===== src/rtl/cwait_merge_n_sync_if.sv =====
// Handshake bundle for the N-channel wait-merge barrier.
// The master side issues masks, drives and acknowledges; the slave side is the barrier.
interface cwait_merge_n_sync_if #(
  parameter int NCH  = 8,
  parameter int TO_W = 16
);
  logic [NCH-1:0]  i_mask;
  logic [NCH-1:0]  i_drive;
  logic [NCH-1:0]  o_free;
  logic            o_drive_next;
  logic            i_free_next;
  logic [TO_W-1:0] i_timeout;
  logic            o_timeout;
  logic            o_dup;
  logic [NCH-1:0]  o_arrived;
  logic            o_busy;

  modport master (
    output i_mask, i_drive, i_free_next, i_timeout,
    input  o_free, o_drive_next, o_timeout, o_dup, o_arrived, o_busy
  );

  modport slave (
    input  i_mask, i_drive, i_free_next, i_timeout,
    output o_free, o_drive_next, o_timeout, o_dup, o_arrived, o_busy
  );
endinterface


===== src/rtl/cwait_merge_n_sync.sv =====
// N-channel join barrier: collects one drive per masked channel, raises a merged
// request, and releases every participant together on the downstream acknowledge.
module cwait_merge_n_sync #(
  parameter int NCH  = 8,
  parameter int TO_W = 16
) (
  input  logic                 clk,
  input  logic                 rst,
  cwait_merge_n_sync_if.slave  bus
);

  typedef enum logic [1:0] {
    ST_IDLE    = 2'd0,
    ST_COLLECT = 2'd1,
    ST_FIRE    = 2'd2
  } state_e;

  state_e          state_q;
  logic [NCH-1:0]  r_mask_q;
  logic [NCH-1:0]  arrived_q;
  logic [NCH-1:0]  free_q;
  logic [TO_W-1:0] cnt_q;
  logic            drive_next_q;
  logic            timeout_q;
  logic            dup_q;
  logic            busy_q;

  logic            in_collect;
  logic            in_fire;
  logic [NCH-1:0]  eff_mask;
  logic [NCH-1:0]  hit;
  logic [NCH-1:0]  dup_bits;
  logic [NCH-1:0]  merged;
  logic [TO_W:0]   cnt_inc;
  logic [TO_W-1:0] cnt_sat;
  logic            to_hit;

  assign in_collect = (state_q == ST_COLLECT);
  assign in_fire    = (state_q == ST_FIRE);

  // A new round is gated by the live mask; an open round only by the latched one.
  assign eff_mask = (state_q == ST_IDLE) ? bus.i_mask : r_mask_q;

  generate
    for (genvar gi = 0; gi < NCH; gi++) begin : g_ch
      assign hit[gi]      = bus.i_drive[gi] & eff_mask[gi];
      assign dup_bits[gi] = bus.i_drive[gi] & r_mask_q[gi]
                            & (in_fire | (in_collect & arrived_q[gi]));
    end
  endgenerate

  assign merged = arrived_q | hit;

  // Unsaturated increment: once the counter pins at all-ones it can never match a limit.
  assign cnt_inc = {1'b0, cnt_q} + {{TO_W{1'b0}}, 1'b1};
  assign cnt_sat = (&cnt_q) ? cnt_q : cnt_inc[TO_W-1:0];
  assign to_hit  = (bus.i_timeout != '0) && (cnt_inc == {1'b0, bus.i_timeout});

  always_ff @(posedge clk or posedge rst) begin
    if (rst) begin
      state_q      <= ST_IDLE;
      r_mask_q     <= '0;
      arrived_q    <= '0;
      free_q       <= '0;
      cnt_q        <= '0;
      drive_next_q <= 1'b0;
      timeout_q    <= 1'b0;
      dup_q        <= 1'b0;
      busy_q       <= 1'b0;
    end else begin
      free_q    <= '0;
      timeout_q <= 1'b0;
      dup_q     <= |dup_bits;
      case (state_q)
        ST_IDLE: begin
          if (|hit) begin
            r_mask_q  <= bus.i_mask;
            arrived_q <= hit;
            cnt_q     <= '0;
            busy_q    <= 1'b1;
            if (hit == bus.i_mask) begin
              state_q      <= ST_FIRE;
              drive_next_q <= 1'b1;
            end else begin
              state_q <= ST_COLLECT;
            end
          end
        end
        ST_COLLECT: begin
          cnt_q <= cnt_sat;
          // Completion has priority over a timeout landing in the same cycle.
          if (merged == r_mask_q) begin
            arrived_q    <= merged;
            state_q      <= ST_FIRE;
            drive_next_q <= 1'b1;
          end else if (to_hit) begin
            free_q    <= merged;
            timeout_q <= 1'b1;
            arrived_q <= '0;
            state_q   <= ST_IDLE;
            busy_q    <= 1'b0;
          end else begin
            arrived_q <= merged;
          end
        end
        ST_FIRE: begin
          if (bus.i_free_next) begin
            free_q       <= r_mask_q;
            arrived_q    <= '0;
            drive_next_q <= 1'b0;
            state_q      <= ST_IDLE;
            busy_q       <= 1'b0;
          end
        end
        default: begin
          state_q      <= ST_IDLE;
          arrived_q    <= '0;
          drive_next_q <= 1'b0;
          busy_q       <= 1'b0;
        end
      endcase
    end
  end

  assign bus.o_free       = free_q;
  assign bus.o_drive_next = drive_next_q;
  assign bus.o_timeout    = timeout_q;
  assign bus.o_dup        = dup_q;
  assign bus.o_arrived    = arrived_q;
  assign bus.o_busy       = busy_q;

endmodule


===== src/flat_wrapper.sv =====
// flat-port wrapper written by rule: the top's interface ports become plain ports
module cwait_merge_n_sync_flat 
#(
  parameter int NCH  = 8,
  parameter int TO_W = 16
)
  (clk, rst, bus_i_mask, bus_i_drive, bus_i_free_next, bus_i_timeout, bus_o_free, bus_o_drive_next, bus_o_timeout, bus_o_dup, bus_o_arrived, bus_o_busy);
  cwait_merge_n_sync_if #(.NCH(NCH), .TO_W(TO_W)) bus_i ();
  input  logic clk;
  input  logic rst;
  input wire logic [$bits(bus_i.i_mask)-1:0] bus_i_mask;
  input wire logic [$bits(bus_i.i_drive)-1:0] bus_i_drive;
  input wire logic [$bits(bus_i.i_free_next)-1:0] bus_i_free_next;
  input wire logic [$bits(bus_i.i_timeout)-1:0] bus_i_timeout;
  output wire logic [$bits(bus_i.o_free)-1:0] bus_o_free;
  output wire logic [$bits(bus_i.o_drive_next)-1:0] bus_o_drive_next;
  output wire logic [$bits(bus_i.o_timeout)-1:0] bus_o_timeout;
  output wire logic [$bits(bus_i.o_dup)-1:0] bus_o_dup;
  output wire logic [$bits(bus_i.o_arrived)-1:0] bus_o_arrived;
  output wire logic [$bits(bus_i.o_busy)-1:0] bus_o_busy;
  assign bus_i.i_mask = bus_i_mask;
  assign bus_i.i_drive = bus_i_drive;
  assign bus_i.i_free_next = bus_i_free_next;
  assign bus_i.i_timeout = bus_i_timeout;
  assign bus_o_free = bus_i.o_free;
  assign bus_o_drive_next = bus_i.o_drive_next;
  assign bus_o_timeout = bus_i.o_timeout;
  assign bus_o_dup = bus_i.o_dup;
  assign bus_o_arrived = bus_i.o_arrived;
  assign bus_o_busy = bus_i.o_busy;
  cwait_merge_n_sync #(.NCH(NCH), .TO_W(TO_W)) u_core (.clk(clk), .rst(rst), .bus(bus_i));
endmodule

===== config.mk =====
export PLATFORM = asap7
export DESIGN_NAME = cwait_merge_n_sync_flat
export DESIGN_NICKNAME = d
export VERILOG_FILES = /design/src/rtl/cwait_merge_n_sync_if.sv /design/src/rtl/cwait_merge_n_sync.sv /design/src/flat_wrapper.sv
export SDC_FILE = /design/constraint.sdc
export NUM_CORES = 1
export LEC_CHECK = 0
export ABC_AREA = 1
export BUFFER_PORTS_ARGS = -buffer_cell BUFx4_ASAP7_75t_R
export CORE_MARGIN = 1
export CORE_UTILIZATION = 34
export CORNER = TC
export CTS_BUF_LIST = BUFx4_ASAP7_75t_R BUFx8_ASAP7_75t_R
export DETAILED_ROUTE_END_ITERATION = 16
export PLACE_DENSITY_LB_ADDON = 0.25
export SLEW_MARGIN = 5
export SYNTH_ARGS = -nofsm -noshare
export SYNTH_HDL_FRONTEND = slang
export SYNTH_SLANG_ARGS = --single-unit

===== constraint.sdc =====
# times in ps, capacitances in fF
create_clock -name clk -period 460 [get_ports clk]
set_input_delay 23 -clock clk [delete_from_list [all_inputs] [get_ports clk]]
set_output_delay 23 -clock clk [all_outputs]
set_load 5 [all_outputs]

* Word level (Yosys, flattened, before mapping)
Cells that the tools add are included.
** Storage, ports and cells
- Flip-flop bits (word level) :: 46
- Bits of input ports :: 35
- Output and inout port bits :: 20
- Logic and storage cells :: 108
** Operators by class
- Add/subtract/negate cells :: 1
- Eq/ne operators :: 13
- Muxes and demuxes :: 31
- Bitwise operators :: 41
- Reductions and logical operators :: 13
** Operators by type and width (number)
- 8-bit 2-to-1 mux :: 8
- 1-bit bitwise AND :: 32
- 16-bit 2-to-1 mux :: 2
- 16-bit case mux with 2 select lines :: 1
- 8-bit case mux with 3 select lines :: 1
- 16-bit by 1-bit adder with 17-bit output (second input constant) :: 1
- 17-bit by 16-bit == test with 1-bit output :: 1
- 8-bit == test :: 2
- 8-bit case mux with 2 select lines :: 1
- 16-bit AND reduction :: 1
- 16-bit nonzero test :: 1
- 8-bit OR reduction :: 2
- 2-bit inequality test (second input constant) :: 7
- 1-bit 2-to-1 mux :: 10
- 2-bit 2-to-1 mux :: 5
- 1-bit bitwise OR :: 8
- 8-bit bitwise OR :: 1
- 4-bit AND reduction :: 2
- 1-bit case mux with 3 select lines :: 2
- 2-bit case mux with 3 select lines :: 1
- 3-bit AND reduction :: 2
- 2-bit AND reduction :: 2
- 3-bit inequality test (second input constant) :: 1
- 2-bit by 1-bit == test with 1-bit output (second input constant) :: 1
- other kinds (4) :: 4

* Logic depth before layout (Yosys ltp)
Gate-level depths: netlist of the first run.
- Depth after elaboration :: 7
- Depth in mapped cells :: 16
- Gate-level depth less buffers :: 13

* Worst setup path before layout of the first run
OpenSTA, ideal clock, no wires.
- Path kind :: register -> register
- Start point :: register u_core.cnt_q[8]
- End point :: register u_core.arrived_q[0], in the netlist u_core.bus.o_arrived[0]
- Library setup time :: 27.5 ps
- Data arrival time :: 371.8 ps
- Setup slack :: 60.7 ps
- Stages on the path, launching flop included :: 14
- Clock period less this slack :: 399.3 ps
- Path through :: DFFASRHQNx1 -> NOR2x1 -> NAND2x1 -> NOR2x1 -> NAND2x2 -> INVx1 -> NOR2x1 -> XNOR2x2 -> NAND3x1 -> NOR2x2 -> NAND2x2 -> BUFx12f -> NAND2x2 -> NAND3x2
** Between the ends
- Cells in the longest elaborated chain, start to end :: 6
** Ends and longest elaborated chain
- from (decl) :: RTL line cwait_merge_n_sync.sv:22 : logic [TO_W-1:0] cnt_q;
- from (signal assigned) :: RTL line cwait_merge_n_sync.sv:90 : cnt_q <= cnt_sat;
- 16-bit by 1-bit adder with 17-bit output :: RTL line cwait_merge_n_sync.sv:55 : assign cnt_inc = {1'b0, cnt_q} + {{TO_W{1'b0}}, 1'b1};
- 17-bit by 16-bit == test with 1-bit output :: RTL line cwait_merge_n_sync.sv:57 : assign to_hit = (bus.i_timeout != '0) && (cnt_inc == {1'b0, bus.i_timeout});
- 1-bit logical AND :: RTL line cwait_merge_n_sync.sv:57
- 8-bit 2-to-1 mux :: RTL line cwait_merge_n_sync.sv:96 : end else if (to_hit) begin
- 8-bit 2-to-1 mux :: RTL line cwait_merge_n_sync.sv:92 : if (merged == r_mask_q) begin
- 8-bit case mux with 3 select lines :: RTL line cwait_merge_n_sync.sv:74 : case (state_q)
- to (signal assigned) :: RTL line cwait_merge_n_sync.sv:78 : arrived_q <= hit;
- to (signal assigned) :: RTL line cwait_merge_n_sync.sv:93 : arrived_q <= merged;
- to (signal assigned) :: RTL line cwait_merge_n_sync.sv:103 : arrived_q <= merged;
- to (decl) :: RTL line cwait_merge_n_sync.sv:20 : logic [NCH-1:0] arrived_q;
No other way between the ends.
A chain may end at the register's enable or synchronous reset.

* Worst setup path in the final report of the first run
- Start point :: register u_core.cnt_q[3]
- End point :: register u_core.arrived_q[5], in the netlist u_core.bus.o_arrived[5]
Same word-level chain as after synthesis.

==> results of run 1 <==
==> state kept, by name, summed over array words and instances, names as in the netlist <==
signal,count
u_core.bus.o_arrived,8
u_core.bus.o_busy,1
u_core.bus.o_drive_next,1
u_core.bus.o_dup,1
u_core.bus.o_free,8
u_core.bus.o_timeout,1
u_core.cnt_q,16
u_core.r_mask_q,8
u_core.state_q,2
==> kinds of logic after synthesis <==
group,after synthesis
and+or+nand+nor,201
other,1
buffers and inverters,91
xor gates and xnor gates,30
DFF,46
AOI/OAI and AO/OA,104
==> worst min-delay path, delay by kind of cell <==
family | cells | cell delay (ps)
AND/OR/NAND/NOR | 2 | 26
buffers and inverters | 1 | 23
AO/OA/AOI/OAI | 1 | 10
==> per-layer routing <==
| metal | track usage | up-vias | routed length (um) |
|---|---|---|---|
| M6 | 0 | 0 | 0 |
| M5 | 0.02216 | 0 | 43 |
| M4 | 0.01477 | 41 | 65 |
| M1 | - | 1654 | - |
| M2 | 0.1602 | 2231 | 533 |
| M7 | 0 | - | 0 |
| M3 | 0.1366 | 127 | 613 |
==> worst max path at each step <==
stage / from / endpoint / slack [ps] / cells after the start
after CTS: u_core.cnt_q[3]$_DFFE_PP0P_ / u_core.bus.o_arrived[5]$_DFFE_PP0P_ / 34 / 12
after floorplan: u_core.cnt_q[8]$_DFFE_PP0P_ / u_core.bus.o_arrived[0]$_DFFE_PP0P_ / 61 / 13
final: u_core.cnt_q[3]$_DFFE_PP0P_ / u_core.bus.o_arrived[5]$_DFFE_PP0P_ / 34 / 12
after global routing: u_core.cnt_q[3]$_DFFE_PP0P_ / u_core.bus.o_arrived[1]$_DFFE_PP0P_ / 14 / 12
after detailed placement: u_core.cnt_q[3]$_DFFE_PP0P_ / u_core.bus.o_arrived[5]$_DFFE_PP0P_ / 32 / 12
after global placement: u_core.cnt_q[3]$_DFFE_PP0P_ / u_core.bus.o_arrived[6]$_DFFE_PP0P_ / 40 / 12
==> per-stage QoR <==
stage / util / hold slack, ps
floorplan: - / 30.90
global placement: 0.4037 / 58.15
detailed placement: 0.4037 / 58.36
CTS: 0.4136 / 4.948
global route: 0.4136 / 3.639
finish: 0.4136 / 6.770
==> power by group through the flow <==
stage                Clock, W  Sequential [W]  Combinational (W)
floorplan                   0        0.000175           0.000477
global placement            0        0.000183           0.000535
detailed placement          0        0.000183           0.000537
CTS                 0.0000836        0.000180           0.000540
global route        0.0000876        0.000183           0.000561
finish              0.0000816        0.000180           0.000538
==> Yosys cell counts (8+ instances only) <==
cell | count | area share
AND2x2 | 28 | 0.041
AO21x1 | 33 | 0.048
AOI21x1 | 15 | 0.029
DFFASRHQNx1 | 46 | 0.29
INVx1 | 73 | 0.054
NAND2x1 | 56 | 0.082
NAND2x2 | 8 | 0.020
NAND3x1 | 13 | 0.035
NOR2x1 | 66 | 0.097
OAI21x1 | 31 | 0.061
OAI22x1 | 13 | 0.032
OR3x1 | 11 | 0.016
XOR2x2 | 23 | 0.062
==> area by class of cell <==
type	count	area [um2]
Multi-Input combinational cell	335	36.80
Inverter	74	3.266
Tie cell	46	2.012
Tap cell	96	2.799
Fill cell	910	100.1
Timing Repair Buffer	75	7.275
Clock buffer	8	1.035
Sequential cell	46	17.44
==> what timing repair did <==
item                                   4_1_cts  5_1_grt
hold buffers                                 9        0
setup buffers                                0        0
endpoints found under the hold margin        9        0
==> impl_metrics.env, run 1 <==
export IMPL_holdPathStages=4
export IMPL_min_from="bus_i_drive[3]"
export IMPL_p_seq_frac=0.225
export IMPL_dieHeight_um=15.24
export IMPL_io_buffers=54
export IMPL_clock_sinks=46
export IMPL_drv_slew=0
export IMPL_clockBufferDepth=2
export IMPL_fin_nets=618
export IMPL_synthSimpleGateAreaFrac=0.3421
export IMPL_drcViolationCount=0
export IMPL_maxCapViolations=0
export IMPL_clk_latency_ps=60
export IMPL_routed_wl_um=1256
export IMPL_fin_skew_ps=4.397
export IMPL_fmax_ghz=2.347
export IMPL_critPathKind="reg2reg"
export IMPL_dp_hpwl_um=974.5
export IMPL_hp_class="in2reg"
export IMPL_finalSetupViolations=0
export IMPL_synth_comb_area_leader="simple AND/OR/NAND/NOR gates"
export IMPL_coreArea_um2=170.8
export IMPL_period_share=0.9261
export IMPL_initialDrtViolationCount=67
export IMPL_ys_seq_area_frac=0.2925
export IMPL_cp_arrival_ps=468
export IMPL_final_layout_size_suffix_gt1_frac=0.2979
export IMPL_grt_setup_unrepaired="no"
export IMPL_final_cell_count_no_fill=680
export IMPL_async_reset_ff_frac=1.000
export IMPL_r2r_setup_slack_ps=34
export IMPL_cp_slowest_cell="DFFASRHQNx1"
export IMPL_cts_resized=0
export IMPL_grt_max_degree=47
export IMPL_ant_nets=0
export IMPL_fin_ws_ps=33.99
export IMPL_synthToLayoutAreaGrowth_pct=18.46
export IMPL_cp_end_kind="flip-flop"
export IMPL_yosysUniqueCellTypes=33
export IMPL_cp_common_cell="NOR2x1"
export IMPL_slew_limit_headroom=0.3089
export IMPL_grt_overflow=0
export IMPL_ys_warn_count=1
export IMPL_synth_xor_area_frac=0.08070
export IMPL_cts_tree="built"
export IMPL_via_per_inst=5.960
export IMPL_wire_per_inst_um=1.847
export IMPL_r2r_start="u_core.cnt_q[3]$_DFFE_PP0P_"
export IMPL_final_cell_mix="72 x INVx1, 66 x NOR2x1, 59 x BUFx4, 56 x NAND2x1"
export IMPL_power_frac_clock=0.102
export IMPL_track_usage=0.06856
export IMPL_critical_path_top_delay_family="simple AND/OR/NAND/NOR gates"
export IMPL_internal_power_w=0.0004190
export IMPL_synthAdderAreaFrac=0
export IMPL_final_common_cell="INVx1"
export IMPL_netlist_instances=473
export IMPL_status="complete, no violations"
export IMPL_pre_cts_ws_ps=32.10
export IMPL_power_w=0.0007995
export IMPL_leakage_nw=49.72
export IMPL_placed_area_um2=68.93
export IMPL_rows=48
export IMPL_p_per_area_nw_per_um2=11320
export IMPL_fin_area_um2=70.63
export IMPL_worst_pin_slew_ps=221.1
export IMPL_worstRegToRegCells=12
export IMPL_grt_first_pass_wirelength_um=1978
export IMPL_crit_buf_inv=0
export IMPL_antenna_cells=0
export IMPL_ctsRootBufferMaster="BUFx4"
export IMPL_numCtsBuffers=5
export IMPL_synth_compound_gate_area_share=0.1944
export IMPL_placed_cells=663
export IMPL_hold_violations=0
export IMPL_slowest_delay_ps=79
export IMPL_peakVddDrop_mv=2.833
export IMPL_io_pins=55
export IMPL_synth_area_per_cell_um2=0.1260
export IMPL_place_congestion=0.5285
export IMPL_period_needed_ps=426.0
export IMPL_crit_required_ps=502
export IMPL_synthesis_area_um2=59.62
export IMPL_tns_ps=0
export IMPL_grt_pass1_vias=3952
export IMPL_cp_start_kind="flip-flop"
export IMPL_switching_share=0.4759
export IMPL_vias=4053
export IMPL_crit_fanout=14
export IMPL_combPwrFrac=0.673
export IMPL_dominantRegCellSynth="DFFASRHQNx1"
export IMPL_path_clk_slew_ps=26
export IMPL_switching_power_w=0.0003805
export IMPL_start_util=0.3491
export IMPL_yosys_register_bits=46
export IMPL_die_area_um2=232.3
export IMPL_cp_cell_sequence="NOR2x1, NAND2x2, NOR2x2, AND2x2, NOR2x1, XOR2x2, NOR2x1, NAND2x1, NOR2x2, NAND2x2, NAND2x1, NAND3x1"
export IMPL_htreeDepth=2
export IMPL_hold_end="u_core.bus.o_arrived[3]$_DFFE_PP0P_"
export IMPL_first_pass_iters=3
export IMPL_fp_dieW_um=15.24
export IMPL_r2r_end="u_core.bus.o_arrived[5]$_DFFE_PP0P_"
Note: power is estimated with default switching activity, not from simulation.
==> run 2, diff against run 1 <==
- CTS_BUF_LIST: BUFx4_ASAP7_75t_R BUFx8_ASAP7_75t_R -> BUFx16f_ASAP7_75t_R
==> run 2 against run 1 <==
Against the previous run:
- core utilization rose by 0.051 points
- design area rose by 0.12%
- sequential cell count did not move
- global-route usage fell by 0.061 points
- critical path type unchanged
- largest power group unchanged
==> impl_metrics.env, run 2 (synthesized netlist as in run 1, its figures left out) <==
export IMPL_status="complete, no violations"
export IMPL_slowest_delay_ps=74
export IMPL_cp_end_kind="flip-flop"
export IMPL_post_route_util=0.4141
export IMPL_critPathLaunch="u_core.cnt_q[3]$_DFFE_PP0P_"
export IMPL_cts_tree="built"
export IMPL_p_per_area_nw_per_um2=11910
export IMPL_m2Wirelength_um=525
export IMPL_rows=48
export IMPL_maxCapViolations=0
export IMPL_dieHeight_um=15.24
export IMPL_placed_area_um2=68.93
export IMPL_leakage_nw=50.51
export IMPL_min_from="bus_i_mask[5]"
export IMPL_cts_resized=0
export IMPL_synthToLayoutAreaGrowth_pct=18.61
export IMPL_multi_input_comb_area_um2=36.80
export IMPL_peakVddDrop_mv=3.203
export IMPL_worst_pin_slew_ps=220.4
export IMPL_crit_required_ps=482
export IMPL_routed_wl_um=1256
export IMPL_hold_ws_ps=13.24
export IMPL_fin_nets=609
export IMPL_fillerInstances=900
export IMPL_die_area_um2=232.3
export IMPL_drcViolationCount=0
export IMPL_cp_start_kind="flip-flop"
export IMPL_crit_fanout=14
export IMPL_crit_buf_inv=0
export IMPL_slew_limit_headroom=0.3114
export IMPL_dp_hpwl_um=974.5
export IMPL_vias=4072
export IMPL_final_cell_mix="72 x INVx1, 66 x NOR2x1, 56 x NAND2x1, 54 x BUFx4"
export IMPL_cp_slowest_cell="DFFASRHQNx1"
export IMPL_io_pins=55
export IMPL_path_clk_slew_ps=13
export IMPL_final_common_cell="INVx1"
export IMPL_fmax_ghz=2.372
export IMPL_regArea_um2=17.44
export IMPL_io_buffers=54
export IMPL_cts_setup_buffers=0
export IMPL_htreeDepth=2
export IMPL_route_m4_wl_um=70
export IMPL_start_util=0.3491
export IMPL_wire_per_inst_um=1.872
export IMPL_cp_common_cell="NOR2x1"
export IMPL_r2r_start="u_core.cnt_q[3]$_DFFE_PP0P_"
export IMPL_grt_overflow=0
export IMPL_largest_reg_flops=16
export IMPL_ctsRootBufferMaster="BUFx16f"
export IMPL_clk_latency_ps=42
export IMPL_finalSetupViolations=0
export IMPL_grt_pass1_vias=3924
export IMPL_grt_first_pass_wirelength_um=1965
export IMPL_period_needed_ps=421.5
export IMPL_ctsHoldBuffers=0
export IMPL_hold_violations=0
export IMPL_numCtsBuffers=5
export IMPL_critPathKind="reg2reg"
export IMPL_wl_m3_um=617
export IMPL_tns_ps=0
export IMPL_grt_setup_unrepaired="no"
export IMPL_coreArea_um2=170.8
export IMPL_ant_nets=0
export IMPL_fp_dieW_um=15.24
export IMPL_critical_path_top_delay_family="simple AND/OR/NAND/NOR gates"
export IMPL_place_congestion=0.5285
export IMPL_power_w=0.0008423
export IMPL_clock_sinks=46
export IMPL_fin_area_um2=70.71
export IMPL_largest_register="u_core.cnt_q"
export IMPL_via_per_inst=6.069
export IMPL_grt_max_degree=47
export IMPL_fin_skew_ps=3.082
export IMPL_hp_class="in2reg"
export IMPL_initialDrtViolationCount=65
export IMPL_track_usage=0.06795
export IMPL_first_pass_iters=3
export IMPL_period_share=0.9164
export IMPL_cp_cell_sequence="NOR2x1, NAND2x2, NOR2x2, AND2x2, NOR2x1, XOR2x2, NOR2x1, NAND2x1, NOR2x2, NAND2x2, NAND2x1, NAND3x1"
export IMPL_clockBufferDepth=2
export IMPL_cp_arrival_ps=444
export IMPL_drv_slew=0
export IMPL_final_layout_size_suffix_gt1_frac=0.2870
export IMPL_antenna_cells=0
==> run 2: worst paths after layout <==
check                      cells after the start                             endpoint  slack (ps)
max in group asynchronous                      2       u_core.bus.o_timeout$_DFF_PP0_         376
max                                           12  u_core.bus.o_arrived[5]$_DFFE_PP0P_          38
min in group asynchronous                      2       u_core.bus.o_free[3]$_DFF_PP0_          37
max reg2reg                                   12  u_core.bus.o_arrived[5]$_DFFE_PP0P_          38
min                                            2       u_core.r_mask_q[5]$_DFFE_PP0P_          13
min reg2reg                                    1  u_core.bus.o_drive_next$_DFFE_PP0P_          62
==> run 2: power breakdown <==
| part | leakage [nW] | internal [W] | total (W) | switching [W] |
|---|---|---|---|---|
| logic | 40.6 | 0.000235 | 0.000536 | 0.000301 |
| registers | 7.15 | 0.000143 | 0.000181 | 0.0000380 |
| clock network | 2.71 | 0.0000767 | 0.000125 | 0.0000482 |
| total | 50.5 | 0.000455 | 0.000842 | 0.000388 |
==> run 2: cell type report <==
cell class	count	area share
Clock buffer	5	0.02268
Clock inverter	3	0.002474
Inverter	74	0.04619
Multi-Input combinational cell	335	0.5204
Sequential cell	46	0.2466
Tap cell	96	0.03959
Tie cell	46	0.02845
Timing Repair Buffer	66	0.09361
==> run 2: worst register-to-register path: stages (launching register included) <==
cell and delay [ps]:
DFFASRHQNx1 74, NOR2x1 30, NAND2x2 24, NOR2x2 39
AND2x2 33, NOR2x1 14, XOR2x2 38, NOR2x1 14
NAND2x1 20, NOR2x2 19, NAND2x2 52, NAND2x1 28
NAND3x1 17
==> run 2: routing by layer <==
| metal | part of all wire | up-vias | track usage |
|---|---|---|---|
| M6 | 0 | 0 | 0 |
| M1 | - | 1637 | - |
| M5 | 0.033 | 0 | 0.02109 |
| M7 | 0 | - | 0 |
| M3 | 0.49 | 159 | 0.1356 |
| M2 | 0.42 | 2234 | 0.1599 |
| M4 | 0.056 | 42 | 0.01408 |
==> run 2: stage by stage <==
stage	cells	worst slack (ps)
2_1_floorplan	518	60.67
3_3_place_gp	663	40.47
3_5_place_dp	663	32.10
4_1_cts	671	37.10
5_1_grt	671	18.25
6_report	671	38.45
==> run 3, diff against run 2 <==
- CTS_BUF_LIST: BUFx16f_ASAP7_75t_R -> not set
- clock period: 460 -> 437 ps (I/O delays scaled with it)
==> run 3 against run 2 <==
Against the previous run:
- sequential power up 4%
- core utilization decreased by 0.12 points
- combinational power up 5.4%
- sequential share of layout area up 0.071 points
- register-to-register slack got worse by 16 ps
- cell count increased by 1.6%
- total power shrank 2.7%
- hold slack lost 6.8 ps
- largest cell class unchanged
- highest routed layer unchanged
==> impl_metrics.env, run 3 (synthesized netlist as in run 1, its figures left out) <==
export IMPL_status="complete, no violations"
export IMPL_grt_first_pass_wirelength_um=1947
export IMPL_p_per_area_nw_per_um2=11620
export IMPL_place_congestion=0.5548
export IMPL_worstRegToRegCells=12
export IMPL_ctsRootBufferMaster="BUFx4"
export IMPL_p_seq_frac=0.230
export IMPL_final_cell_mix="72 x INVx1, 66 x NOR2x1, 59 x BUFx4, 56 x NAND2x1"
export IMPL_period_needed_ps=414.3
export IMPL_rows=48
export IMPL_path_clk_slew_ps=27
export IMPL_numCtsBuffers=5
export IMPL_worst_pin_slew_ps=215.7
export IMPL_crit_fanout=14
export IMPL_crit_required_ps=478
export IMPL_largest_reg_flops=16
export IMPL_via_per_inst=6.107
export IMPL_ant_nets=0
export IMPL_hold_violations=0
export IMPL_maxCapViolations=0
export IMPL_power_frac_clock=0.080
export IMPL_leakage_nw=49.85
export IMPL_htreeDepth=2
export IMPL_switching_share=0.4848
export IMPL_holdPathStages=4
export IMPL_initialDrtViolationCount=53
export IMPL_hp_class="in2reg"
export IMPL_fin_skew_ps=4.604
export IMPL_vias=4165
export IMPL_critPathKind="reg2reg"
export IMPL_grt_setup_unrepaired="no"
export IMPL_r2r_start="u_core.cnt_q[5]$_DFFE_PP0P_"
export IMPL_grt_max_degree=47
export IMPL_final_common_cell="INVx1"
export IMPL_track_usage=0.06725
export IMPL_drv_slew=0
export IMPL_clock_sinks=46
export IMPL_grt_overflow=0
export IMPL_combPwrFrac=0.690
export IMPL_drcViolationCount=0
export IMPL_first_pass_iters=3
export IMPL_antenna_cells=0
export IMPL_coreArea_um2=170.8
export IMPL_largest_register="u_core.cnt_q"
export IMPL_switching_power_w=0.0003971
export IMPL_r2r_setup_slack_ps=23
export IMPL_dp_hpwl_um=948.7
export IMPL_cp_arrival_ps=456
export IMPL_slew_limit_headroom=0.3259
export IMPL_fp_dieW_um=15.24
export IMPL_routed_wl_um=1228
export IMPL_clk_latency_ps=59
export IMPL_cts_resized=0
export IMPL_final_layout_size_suffix_gt1_frac=0.3003
export IMPL_r2r_end="u_core.bus.o_arrived[0]$_DFFE_PP0P_"
export IMPL_grt_pass1_vias=3922
export IMPL_io_pins=55
export IMPL_wire_per_inst_um=1.801
export IMPL_period_share=0.9481
export IMPL_cp_start_kind="flip-flop"
export IMPL_io_buffers=54
export IMPL_cp_end_kind="flip-flop"
export IMPL_tns_ps=0
export IMPL_hold_end="u_core.bus.o_arrived[2]$_DFFE_PP0P_"
export IMPL_die_area_um2=232.3
export IMPL_final_cell_count_no_fill=682
export IMPL_placed_cells=666
export IMPL_internal_power_w=0.0004220
export IMPL_start_util=0.3491
export IMPL_peakVddDrop_mv=2.444
export IMPL_fmax_ghz=2.413
export IMPL_synthToLayoutAreaGrowth_pct=18.27
export IMPL_min_from="bus_i_drive[2]"
export IMPL_fin_nets=621
export IMPL_finalSetupViolations=0
export IMPL_dieHeight_um=15.24
export IMPL_cts_tree="built"
export IMPL_clockBufferDepth=2
[run 3: how the worst max path moves through the flow]
stage	start	end	slack [ps]	depth (start not counted)
final	u_core.cnt_q[5]$_DFFE_PP0P_	u_core.bus.o_arrived[0]$_DFFE_PP0P_	23	12
after global routing	u_core.cnt_q[1]$_DFFE_PP0P_	u_core.bus.o_arrived[0]$_DFFE_PP0P_	5	12
after CTS	u_core.cnt_q[5]$_DFFE_PP0P_	u_core.bus.o_arrived[0]$_DFFE_PP0P_	24	12
after detailed placement	u_core.cnt_q[1]$_DFFE_PP0P_	u_core.bus.o_arrived[3]$_DFFE_PP0P_	23	12
after global placement	u_core.cnt_q[5]$_DFFE_PP0P_	u_core.bus.o_arrived[1]$_DFFE_PP0P_	26	12
after floorplan	u_core.cnt_q[8]$_DFFE_PP0P_	u_core.bus.o_arrived[0]$_DFFE_PP0P_	38	13
[run 3: area by class of cell]
class / instances / area [um2]
tie: 46 / 2.012
fill: 898 / 100.3
timing repair buffer: 78 / 7.538
inverter: 74 / 3.266
sequential: 46 / 17.44
clock buffer: 7 / 0.6561
multi-input combinational: 335 / 36.80
tap: 96 / 2.799
[run 3: power groups by stage]
stage | Clock (W) | Combinational (W) | Sequential [W]
2_1_floorplan | 0 | 0.000502 | 0.000184
3_3_place_gp | 0 | 0.000562 | 0.000191
3_5_place_dp | 0 | 0.000565 | 0.000191
4_1_cts | 0.0000670 | 0.000568 | 0.000188
5_1_grt | 0.0000707 | 0.000592 | 0.000191
6_report | 0.0000655 | 0.000565 | 0.000188
[run 3: metrics by stage]
step           total power (W)  cell area (um2)  utilization  worst slack, ps  hold slack, ps
2_1_floorplan        0.0006863            61.59            -            37.67           29.75
3_3_place_gp         0.0007525            69.20       0.4052            25.89           57.15
3_5_place_dp         0.0007564            69.20       0.4052            22.97           57.07
4_1_cts              0.0008235            70.51       0.4129            24.39           4.767
5_1_grt              0.0008541            70.51       0.4129            5.300           4.117
6_report             0.0008192            70.51       0.4129            22.66           6.418
[run 3: per-layer routing]
layer	routed length, um	track usage	vias to the layer above
M1	-	-	1660
M2	504	0.1587	2291
M3	586	0.1313	173
M4	89	0.01597	41
M5	47	0.02198	0
M6	0	0	0
M7	0	0	-
[run 3: critical path: stages, from the launching register on]
cell and delay (ps):
DFFASRHQNx1 80, NOR2x1 24, NAND2x1 17, NOR2x2 34
AND2x2 33, NOR2x1 14, XOR2x2 39, NOR2x1 14
NAND2x1 19, NOR2x2 20, NAND2x2 52, NAND2x2 23
NAND3x2 15
[run 3: timing repair]
item                                   CTS  global route
endpoints found under the hold margin    9             0
hold buffers                             9             0
setup buffers                            0             0
